`src/rtl/accumulator_divider.sv`:
```
// accumulator_divider
// Sequential unsigned restoring divider. It computes one quotient bit per
// clock, MSB first, so an N-bit division takes N cycles in RUN.
//
// Optional feature macro: DIV_BY_ZERO_FLAG_EN. When it is defined, the block
// adds a div_by_zero output. A start with divisor 0 then finishes after a
// single cycle instead of running all N steps.
//
// Ports
//   clock        single clock, rising edge
//   reset        synchronous, active-high
//   start        request a division (only honoured in IDLE or DONE)
//   dividend     N-bit unsigned dividend, captured on the accepted start
//   divisor      N-bit unsigned divisor, captured on the accepted start
//   quotient     N-bit result of the last completed operation
//   remainder    N-bit result of the last completed operation
//   busy         high while in RUN
//   done         high while in DONE
//   div_by_zero  (DIV_BY_ZERO_FLAG_EN only) last accepted operation had divisor 0
//
// state | meaning
// IDLE  | after reset, no result yet
// RUN   | one restoring step per cycle, counter counts down from N
// DONE  | quotient/remainder valid, waiting for next start
module accumulator_divider #(
   parameter int N = 32
) (
   input  logic         clock,
   input  logic         reset,
   input  logic         start,
   input  logic [N-1:0] dividend,
   input  logic [N-1:0] divisor,
   output logic [N-1:0] quotient,
   output logic [N-1:0] remainder,
   output logic         busy,
   output logic         done
`ifdef DIV_BY_ZERO_FLAG_EN
   ,
   output logic         div_by_zero
`endif
);

   localparam int CW = $clog2(N + 1);

   typedef enum logic [1:0] {IDLE, RUN, DONE} state_t;

   state_t        state;
   logic [N-1:0]  dvd;       // dividend bits shift out as quotient bits shift in
   logic [N-1:0]  dvs;
   logic [N-1:0]  rem;
   logic [CW-1:0] cnt;

   logic [N:0]    shifted;
   logic          neg;
   logic [N-1:0]  diff;
   logic [N-1:0]  rem_next;
   logic          q_bit;

   // The comparison is done at N+1 bits. The difference only has to be N
   // bits wide because a non-negative trial result is always below the
   // divisor. With a zero divisor the difference equals shifted modulo 2^N,
   // so the dividend accumulates into the remainder.
   always_comb begin
      shifted  = {rem, dvd[N-1]};
      neg      = shifted < {1'b0, dvs};
      diff     = shifted[N-1:0] - dvs;
      rem_next = neg ? shifted[N-1:0] : diff;
      q_bit    = ~neg;
   end

   always_ff @(posedge clock) begin
      if (reset) begin
         state     <= IDLE;
         dvd       <= '0;
         dvs       <= '0;
         rem       <= '0;
         cnt       <= '0;
         quotient  <= '0;
         remainder <= '0;
         busy      <= 1'b0;
         done      <= 1'b0;
`ifdef DIV_BY_ZERO_FLAG_EN
         div_by_zero <= 1'b0;
`endif
      end else begin
         case (state)
            IDLE, DONE: begin
               if (start) begin
                  dvd   <= dividend;
                  dvs   <= divisor;
                  rem   <= '0;
                  cnt   <= CW'(N);
                  state <= RUN;
                  busy  <= 1'b1;
                  done  <= 1'b0;
`ifdef DIV_BY_ZERO_FLAG_EN
                  div_by_zero <= 1'b0;
                  // A zero divisor spends a single cycle in RUN and then
                  // completes on the next edge.
                  if (divisor == '0) cnt <= CW'(1);
`endif
               end
            end
            RUN: begin
               rem <= rem_next;
               dvd <= {dvd[N-2:0], q_bit};
               cnt <= cnt - CW'(1);
               if (cnt == CW'(1)) begin
                  state     <= DONE;
                  busy      <= 1'b0;
                  done      <= 1'b1;
                  quotient  <= {dvd[N-2:0], q_bit};
                  remainder <= rem_next;
`ifdef DIV_BY_ZERO_FLAG_EN
                  // Only one step has run, so dvd still holds the captured dividend.
                  if (dvs == '0) begin
                     quotient    <= '1;
                     remainder   <= dvd;
                     div_by_zero <= 1'b1;
                  end
`endif
               end
            end
            default: state <= IDLE;
         endcase
      end
   end

endmodule

```
`config.mk`:
```
export PLATFORM = asap7
export DESIGN_NAME = accumulator_divider
export DESIGN_NICKNAME = d
export VERILOG_FILES = /design/src/rtl/accumulator_divider.sv
export SDC_FILE = /design/constraint.sdc
export NUM_CORES = 1
export LEC_CHECK = 0
export ABC_CLOCK_PERIOD_IN_PS = 410
export BUFFER_PORTS_ARGS = -buffer_cell BUFx2_ASAP7_75t_R
export CAP_MARGIN = 5
export CORE_MARGIN = 2
export CORE_UTILIZATION = 60
export CORNER = BC
export CTS_CLUSTER_DIAMETER = 5
export DETAILED_ROUTE_END_ITERATION = 8
export PLACE_DENSITY = 0.86
export SLEW_MARGIN = 0
export SYNTH_ARGS = -nofsm -noshare
export SYNTH_HDL_FRONTEND = slang
export SYNTH_SLANG_ARGS = --single-unit
```
`constraint.sdc`:
```
# times in ps, capacitances in fF
create_clock -name clock -period 410 [get_ports clock]
set_input_delay 41 -clock clock [delete_from_list [all_inputs] [get_ports clock]]
set_output_delay 41 -clock clock [all_outputs]
set_load 1 [all_outputs]
```
Word level (Yosys, flattened, before mapping) --
Cells that the tools add are included.
Cells by class: mux-type cells 16, order comparisons 1, equality and inequality tests 5, bitwise gates (word level) 1, $add $sub $neg 2, reduce and logical (&&, ||, !) cells 8
Operator list (number):
- one-hot mux 32 bit (2 select lines) | 2
- 2-to-1 mux 32 bit | 3
- less-than comparator 33 x 32 -> 1 bit | 1
- subtractor 32 bit | 1
- one-hot mux 6 bit (2 select lines) | 1
- AND reduction 2 bit | 4
- == test 6 x 1 -> 1 bit, second input constant | 1
- 2-to-1 mux 6 bit | 1
- subtractor 6 x 1 -> 6 bit, second input constant | 1
- 2-to-1 mux 1 bit | 4
- 2-to-1 mux 2 bit | 2
- != test 2 bit, second input constant | 2
- one-hot mux 1 bit (2 select lines) | 2
- one-hot mux 2 bit (2 select lines) | 1
- AND reduction 3 bit | 1
- == test 2 x 1 -> 1 bit, second input constant | 1
- == test 2 bit, second input constant | 1
- logical NOT 2 bit | 1
- nonzero test 2 bit | 1
- OR reduction 2 bit | 1
- inverter 1 bit | 1
Storage, ports and cells: flip-flop bits (word level) 170, input bits 67, output and inout port bits 66

Longest topological paths before layout --
Gate-level depths: netlist (run 1).
word-level depth 4, depth in mapped cells 12, gate-level depth less buffers 12

Worst setup path before layout (run 1) --
OpenSTA, ideal clock, no wires.
kind flip-flop to flip-flop, start register dvs[0], end register rem[28], stages on the path, launching flop included 13, path buffers 0, clock period less this slack 306.1 ps, required time 395.1 ps, arrival time 291.2 ps, slack 103.9 ps, path through DFFHQNx1 -> INVx1 -> AND2x2 -> FAx1 -> MAJx2 -> MAJx2 -> AO21x2 -> AO21x1 -> AO221x1 -> AO21x1 -> XOR2x2 -> AND5x1 -> OR3x2
On the way: cells in the longest elaborated chain, start to end 3, elaborated cells on any way between the ends 4, those cells by class add/sub: 1; order compare: 1; mux: 2
Ends and longest elaborated chain:
- from (decl) | line 49 | logic [N-1:0] dvs;
- from (signal assigned) | line 90 | dvs <= divisor;
- subtractor 32 bit / less-than comparator 33 x 32 -> 1 bit (equally long branches) | line 66, 65
- 2-to-1 mux 32 bit (*) | line 67 | rem_next = neg ? shifted[N-1:0] : diff;
- one-hot mux 32 bit (2 select lines) (*) | line 86 | case (state)
- to (signal assigned) | line 105 | rem <= rem_next;
- to (decl) | line 50 | logic [N-1:0] rem;
Every way passes the cells marked *; elsewhere a longest branch is shown, timed or not. A chain may end at the register's enable or synchronous reset.

Worst setup path in the final report (run 1) --
start register rem[18], end register remainder[24]
On the way: cells in the longest elaborated chain, start to end 2, elaborated cells on any way between the ends 3, those cells by class add/sub: 1; order compare: 1; mux: 1
Ends and longest elaborated chain:
- subtractor 32 bit / less-than comparator 33 x 32 -> 1 bit (equally long branches) | line 66, 65
- 2-to-1 mux 32 bit (*) | line 67
- to (signal assigned) | line 113 | remainder <= rem_next;
- to (decl) | line 34 | output logic [N-1:0] remainder,
Marked as above.

==> reports/summary.json, run 1 <==
{
  "ant_nets": {"value": 0},
  "timing.critical_path.fanout_max": {"value": 38},
  "areaGrowthSynthToFinish": {"value": 11.4, "unit": "%"},
  "cts-root-to-sink-buffers": {"value": 2},
  "insertion_delay": {"value": 66, "unit": "ps"},
  "hold-path-endpoint": {"value": "dvd[27]"},
  "worst_hold_path_type": {"value": "primary input to register"},
  "reg2reg_to": {"value": "remainder[24]"},
  "place.port_buffers": {"value": 132},
  "critPathArrivalTime": {"value": 417, "unit": "ps"},
  "wire_per_inst": {"value": 2.34, "unit": "µm"},
  "timing.critical_path.buf_inv": {"value": 1},
  "clkSinkCount": {"value": 170},
  "via_count_of_the_first_global_routing_pass": {"value": 10900},
  "cp-start-kind": {"value": "register"},
  "ys_async_sr_fraction": {"value": 0},
  "dpl.hpwl": {"value": 2470, "unit": "µm"},
  "grt_setup_unrepaired": {"value": "false"},
  "slew_viol_final": {"value": 0},
  "timing.max_cap.violations": {"value": 0},
  "totalNegativeSetupSlack": {"value": 0, "unit": "ps"},
  "outcome": {"value": "finished clean"},
  "crit_path_max_incr_delay": {"value": 60, "unit": "ps"},
  "rr_startpoint": {"value": "rem[18]"},
  "avg_synthesized_cell_area": {"value": 0.121, "unit": "µm²"},
  "drt_pre_antenna_iters": {"value": 4},
  "worst-endpoint-required": {"value": 470, "unit": "ps"},
  "fillerInstances": {"value": 1247},
  "drive_gt1_frac": {"value": 0.423},
  "initial_utilization": {"value": 0.617},
  "adder_cell_fraction_of_synth_area": {"value": 0.0115},
  "antenna_cells": {"value": 0},
  "cpLargestDelayFamily": {"value": "simple AND/OR/NAND/NOR gates"},
  "yosys_warnings": {"value": 1},
  "holdCritStartpoint": {"value": "dividend[27]"},
  "synth-xor-area-share": {"value": 0.0699},
  "reg2reg_depth": {"value": 10},
  "yosys.area.top_type": {"value": "DFFHQNx1"},
  "synth_comb_area_leader": {"value": "compound AO/OA/AOI/OAI gates"},
  "synth-compound-area-share": {"value": 0.253},
  "clkTransAtPathRegs": {"value": 16, "unit": "ps"},
  "worst-slew-pin-transition": {"value": 254, "unit": "ps"},
  "finalCriticalPeriod": {"value": 356, "unit": "ps"},
  "synthMostInstantiatedCell": {"value": "DFFHQNx1"},
  "final.setup_skew": {"value": 6.92, "unit": "ps"},
  "wl_m3": {"value": 1760, "unit": "µm"},
  "clock_tree_from_tritoncts": {"value": "built"},
  "drt_first_iter_violations": {"value": 453},
  "ys_seq_elements": {"value": 170},
  "ctsResizeCount": {"value": 0},
  "detailroute.via_count": {"value": 12200},
  "timing.final.setup_violations": {"value": 0},
  "synthesis.instances": {"value": 1280},
  "synth.cells.most_frequent": {"value": "DFFHQNx1, INVx1, OA211x2"},
  "hold_viol": {"value": 0},
  "synthSimpleGateAreaFrac": {"value": 0.249},
  "num-nets-final": {"value": 1455},
  "io_pins": {"value": 133},
  "multi_input_gate_area_in_the_final_layout": {"value": 90.2, "unit": "µm²"},
  "grt_first_pass_wirelength": {"value": 5580, "unit": "µm"},
  "post-route-period-util": {"value": 0.869},
  "p_leak": {"value": 0.121, "unit": "µW"},
  "global_route.overflow_total": {"value": 0},
  "worst_setup_path_startpoint": {"value": "rem[18]"},
  "top_usage_layer": {"value": "M2"},
  "viasPerCell": {"value": 8.03},
  "min_path_cells": {"value": 3},
  "ys_dominant_reg_cell": {"value": "DFFHQNx1"},
  "reg2reg_slack": {"value": 54, "unit": "ps"},
  "synth.cell_area": {"value": 155, "unit": "µm²"},
  "die_width": {"value": 20.0, "unit": "µm"},
  "route.detailed.drc": {"value": 0},
  "grt_usage": {"value": 0.103},
  "p_per_area": {"value": 9490, "unit": "nW/µm²"},
  "ys_types": {"value": 46},
  "grt_util_m2": {"value": 0.233},
  "slowest_stage": {"value": "OA21x2"},
  "clk_root_buffer_cell": {"value": "BUFx4"},
  "post-place-cells": {"value": 1445},
  "vdd_drop_max": {"value": 4.66, "unit": "mV"},
  "placeableCoreArea": {"value": 250, "unit": "µm²"},
  "synth_nets": {"value": 1348},
  "share_of_synthesized_area_occupied_by_flip_flops_and_latches": {"value": 0.321},
  "groute.layer.m3.usage": {"value": 0.208},
  "height_of_the_die": {"value": 20.0, "unit": "µm"},
  "placementRows": {"value": 58},
  "synth_top_area_share": {"value": 0.321},
  "critPathKind": {"value": "register to register"},
  "wl_m4": {"value": 420, "unit": "µm"},
  "ys_top_cells_by_area": {"value": "DFFHQNx1, OA211x2, XNOR2x2"},
  "max-slew-margin-rel": {"value": 0.206},
  "detail_route.wirelength.m2": {"value": 1230, "unit": "µm"},
  "post_layout_nonfiller_instances": {"value": 1516},
  "timing.critical_path.cells": {"value": "INVx2 -> AND2x2 -> MAJx2 -> AO21x1 -> AO221x1 -> OR3x1 -> OA21x2 -> AND2x2 -> AND4x1 -> OR3x1"},
  "regArea": {"value": 49.6, "unit": "µm²"},
  "postCtsSetupRepairBufs": {"value": 0},
  "fmax": {"value": 2810, "unit": "MHz"},
  "cts_inserted_buffers": {"value": 17},
  "place.gp.congestion": {"value": 0.595},
  "setup.worst_path.end_class": {"value": "register"},
  "htreeDepth": {"value": 4},
  "fp.dieArea": {"value": 402, "unit": "µm²"},
  "drt-total-wl": {"value": 3550, "unit": "µm"},
  "fraction_of_m4_tracks_used_by_global_routing": {"value": 0.0323},
  "maximum_number_of_pins_on_one_net_before_global_route_repair": {"value": 81}
}
## stage by stage
stage                      util  setup slack [ps]  hold slack [ps]  power, µW  area [µm²]
after floorplan               -               104             40.9        984         155
after detailed placement  0.645              62.2             46.5       1020         162
final                     0.687              53.7             2.63       1630         172
after CTS                 0.684              59.0            0.397       1630         171
after global placement    0.645              66.7             45.7       1020         162
after global routing      0.687              46.9            0.164       1670         172
## layout by cell type, fill, tap and decap left out, types with 56 or more instances in the layout
cell and instances:
OR3x1 56, AO21x1 76, OA21x2 76, INVx1 167, DFFHQNx1 170, BUFx2 171, AND2x2 72, NAND2x1 56
OA211x2 94, NOR2x1 81
## metal layers
layer / share of wire / vias to the layer above
M2: 0.35 / 6498
M5: 0.040 / 4
M1: - / 4656
M6: 0 / 0
M4: 0.12 / 132
M7: 0 / -
M3: 0.50 / 882
## worst reg2reg max path, delay by kind of cell, from the launching register on
kind	cells	stage delay, ps
and+or+nand+nor	5	156
AOI/OAI and AO/OA	3	108
DFF	1	56
adders and majority gates	1	21
buffers and inverters	1	11
## area by class of cell
cell class,count,share of cell area
Tap cell,116,0.0197
Inverter,172,0.0441
Timing Repair Buffer,182,0.0791
Multi-Input combinational cell,844,0.524
Sequential cell,170,0.288
Clock inverter,15,0.0252
Clock buffer,17,0.0196
## sequential cells by signal (all words and copies together) (netlist names)
| name | cells |
|---|---|
| dvd | 32 |
| cnt | 6 |
| state | 2 |
| quotient | 32 |
| remainder | 32 |
| busy | 1 |
| dvs | 32 |
| done | 1 |
| rem | 32 |
## power breakdown
group	total, µW	internal [µW]	leakage (µW)	switching, µW
clock	621	281	0.00541	339
sequential	690	660	0.0278	30.1
combinational	322	158	0.0881	164
total	1630	1100	0.121	533
## worst max path at each step
stage / end / cells past startpoint
2_1_floorplan: rem[28] / 12
3_3_place_gp: remainder[17] / 10
3_5_place_dp: remainder[14] / 10
4_1_cts: remainder[14] / 10
5_1_grt: remainder[16] / 10
6_report: remainder[24] / 10
## kinds of logic (layout without fill, tap and decap cells)
logic type      count (synthesis)  in the layout
buf+inv                       266            386
compound gates                347            347
xor+xnor                       67             67
fa+ha+maj                      13             13
simple gates                  417            417
flops                         170            170
## repair_timing
item / in CTS / in global routing
hold buffers: 27 / 12
endpoints found under the hold margin: 27 / 12
setup endpoints to repair: 0 / 0
Note: power is estimated with default switching activity, not from simulation.
==> run 2, diff against run 1 <==
BUFFER_PORTS_ARGS = -buffer_cell BUFx4_ASAP7_75t_R   (was -buffer_cell BUFx2_ASAP7_75t_R)
==> run 2 against run 1 <==
  * Global-route usage hardly changed
  * Setup slack lost 2.4 ps
  * Die area unchanged
  * Maximum frequency is 0.66% lower
  * Largest cell class unchanged
==> reports/summary.json, run 2 (synthesis results as in run 1) <==
{
  "placementRows": {"value": 58, "change": "unchanged"},
  "clock_tree_from_tritoncts": {"value": "built", "change": "unchanged"},
  "drt_pre_antenna_iters": {"value": 6, "change": "was 4"},
  "reg2reg_depth": {"value": 10, "change": "unchanged"},
  "cpLargestDelayFamily": {"value": "simple AND/OR/NAND/NOR gates", "change": "unchanged"},
  "setup.worst_path.end_class": {"value": "register", "change": "unchanged"},
  "timing.critical_path.cells": {"value": "INVx1 -> AND2x2 -> AO21x1 -> AO21x1 -> AO221x1 -> OR3x1 -> OA21x2 -> AND2x2 -> AND4x1 -> OR3x1", "change": "was INVx2 -> AND2x2 -> MAJx2 -> AO21x1 -> AO221x1 -> OR3x1 -> OA21x2 -> AND2x2 -> AND4x1 -> OR3x1"},
  "height_of_the_die": {"value": 20.0, "unit": "µm", "change": "unchanged"},
  "fmax": {"value": 2790, "unit": "MHz", "change": "was 2810 MHz"},
  "crit_path_max_incr_delay": {"value": 60, "unit": "ps", "change": "about the same"},
  "fillerInstances": {"value": 1271, "change": "was 1247"},
  "drt-total-wl": {"value": 3610, "unit": "µm", "change": "was 3550 µm"},
  "timing.hold.ws": {"value": 3.72, "unit": "ps", "change": "was 2.63 ps"},
  "slew_viol_final": {"value": 0, "change": "unchanged"},
  "wl_m3": {"value": 1790, "unit": "µm", "change": "was 1760 µm"},
  "min_path_cells": {"value": 2, "change": "was 3"},
  "worst-slew-pin-transition": {"value": 219, "unit": "ps", "change": "was 254 ps"},
  "grt_usage": {"value": 0.103, "change": "about the same"},
  "clkSinkCount": {"value": 170, "change": "unchanged"},
  "critical_path_depth": {"value": 10, "change": "unchanged"},
  "cts-root-to-sink-buffers": {"value": 2, "change": "unchanged"},
  "finalCriticalPeriod": {"value": 359, "unit": "ps", "change": "was 356 ps"},
  "worst-endpoint-required": {"value": 470, "unit": "ps", "change": "about the same"},
  "cp-start-kind": {"value": "register", "change": "unchanged"},
  "detail_route.wirelength.m2": {"value": 1260, "unit": "µm", "change": "was 1230 µm"},
  "p_per_area": {"value": 9420, "unit": "nW/µm²", "change": "was 9490 nW/µm²"},
  "worstSetupEndpoint": {"value": "rem[24]", "change": "was remainder[24]"},
  "p_leak": {"value": 0.125, "unit": "µW", "change": "was 0.121 µW"},
  "via_count_of_the_first_global_routing_pass": {"value": 10700, "change": "was 10900"},
  "dpl.hpwl": {"value": 2530, "unit": "µm", "change": "was 2470 µm"},
  "grt_first_pass_wirelength": {"value": 5540, "unit": "µm", "change": "was 5580 µm"},
  "global_route.overflow_total": {"value": 0, "change": "unchanged"},
  "wire_per_inst": {"value": 2.41, "unit": "µm", "change": "was 2.34 µm"},
  "post-route-period-util": {"value": 0.875, "change": "was 0.869"},
  "fp.dieArea": {"value": 402, "unit": "µm²", "change": "unchanged"},
  "timing.max_cap.violations": {"value": 0, "change": "unchanged"},
  "drive_gt1_frac": {"value": 0.416, "change": "was 0.423"},
  "insertion_delay": {"value": 69, "unit": "ps", "change": "was 66 ps"},
  "final.setup_skew": {"value": 10.5, "unit": "ps", "change": "was 6.92 ps"},
  "worst_setup_path_startpoint": {"value": "rem[16]", "change": "was rem[18]"},
  "htreeDepth": {"value": 4, "change": "unchanged"},
  "grt_setup_unrepaired": {"value": "false", "change": "unchanged"},
  "maximum_number_of_pins_on_one_net_before_global_route_repair": {"value": 68, "change": "was 81"},
  "placeableCoreArea": {"value": 250, "unit": "µm²", "change": "unchanged"},
  "final_cell_mix": {"value": "DFFHQNx1, INVx1, BUFx4, OA211x2, NOR2x1", "change": "was BUFx2, DFFHQNx1, INVx1, OA211x2, NOR2x1"},
  "hold_viol": {"value": 0, "change": "unchanged"},
  "wl_m4": {"value": 394, "unit": "µm", "change": "was 420 µm"},
  "final_common_cell": {"value": "DFFHQNx1", "change": "was BUFx2"},
  "max-slew-margin-rel": {"value": 0.315, "change": "was 0.206"},
  "ant_nets": {"value": 0, "change": "unchanged"},
  "reg2reg_to": {"value": "rem[24]", "change": "was remainder[24]"},
  "worst_hold_path_type": {"value": "primary input to register", "change": "unchanged"},
  "clkTransAtPathRegs": {"value": 16, "unit": "ps", "change": "about the same"},
  "detailroute.via_count": {"value": 12100, "change": "was 12200"},
  "die_width": {"value": 20.0, "unit": "µm", "change": "unchanged"},
  "io_pins": {"value": 133, "change": "unchanged"},
  "antenna_cells": {"value": 0, "change": "unchanged"},
  "cts_inserted_buffers": {"value": 17, "change": "unchanged"},
  "drt_first_iter_violations": {"value": 406, "change": "was 453"},
  "clk_root_buffer_cell": {"value": "BUFx4", "change": "unchanged"},
  "viasPerCell": {"value": 8.04, "change": "was 8.03"},
  "post_cts_hold_buffer_count": {"value": 7, "change": "was 27"},
  "rr_startpoint": {"value": "rem[16]", "change": "was rem[18]"},
  "ctsResizeCount": {"value": 0, "change": "unchanged"},
  "initial_utilization": {"value": 0.617, "change": "unchanged"},
  "vdd_drop_max": {"value": 5.21, "unit": "mV", "change": "was 4.66 mV"},
  "critPathArrivalTime": {"value": 418, "unit": "ps", "change": "was 417 ps"},
  "reg2reg_slack": {"value": 51, "unit": "ps", "change": "was 54 ps"},
  "timing.final.setup_violations": {"value": 0, "change": "unchanged"},
  "num-nets-final": {"value": 1439, "change": "was 1455"},
  "timing.critical_path.buf_inv": {"value": 1, "change": "unchanged"},
  "place.port_buffers": {"value": 132, "change": "unchanged"},
  "totalNegativeSetupSlack": {"value": 0, "unit": "ps", "change": "unchanged"},
  "slowest_stage": {"value": "OA21x2", "change": "unchanged"},
  "areaGrowthSynthToFinish": {"value": 13.0, "unit": "%", "change": "was 11.4%"},
  "place.gp.congestion": {"value": 0.585, "change": "was 0.595"},
  "route.detailed.drc": {"value": 0, "change": "unchanged"},
  "timing.critical_path.fanout_max": {"value": 38, "change": "unchanged"},
  "outcome": {"value": "finished clean", "change": "unchanged"},
  "postCtsSetupRepairBufs": {"value": 0, "change": "unchanged"},
  "critPathKind": {"value": "register to register", "change": "unchanged"}
}
[run 2: metrics by stage]
stage	cells	util	setup slack [ps]	area (µm²)	total power, µW
after floorplan	1280	-	104	155	984
after global placement	1447	0.661	67.3	165	1030
after detailed placement	1447	0.661	61.0	165	1030
after CTS	1486	0.694	59.9	174	1640
after global routing	1500	0.698	43.2	175	1680
final	1500	0.698	51.4	175	1640
[run 2: how the worst min path moves through the flow]
stage	slack, ps	startpoint	endpoint
global route	0.4	dividend[19]	dvd[19]
global placement	47	remainder[0]	remainder[0]
finish	4	divisor[20]	dvs[20]
floorplan	41	remainder[0]	remainder[0]
detailed placement	47	remainder[0]	remainder[0]
CTS	0.2	divisor[13]	dvs[13]
[run 2: final cells by class]
type                            instances  area [µm²]  share of cell area
Inverter                              172        7.60              0.0435
Tap cell                              116        3.38              0.0194
Timing Repair Buffer                  166        16.1              0.0924
Sequential cell                       170        49.6               0.284
Multi-Input combinational cell        844        90.2               0.516
Clock inverter                         15        4.40              0.0252
Clock buffer                           17        3.37              0.0193
[run 2: layer usage]
metal	vias to the layer above	part of all wire	global-route usage
M1	4624	-	-
M2	6490	0.35	0.227
M3	829	0.50	0.211
M4	117	0.11	0.0308
M5	2	0.045	0.0330
M6	0	0	0
M7	-	0	0
[run 2: where the power goes]
group          internal [µW]  switching [µW]  leakage [µW]
Clock                    283             342       0.00541
Combinational            165             164        0.0920
Sequential               660            30.1        0.0278
Total                   1110             537         0.125
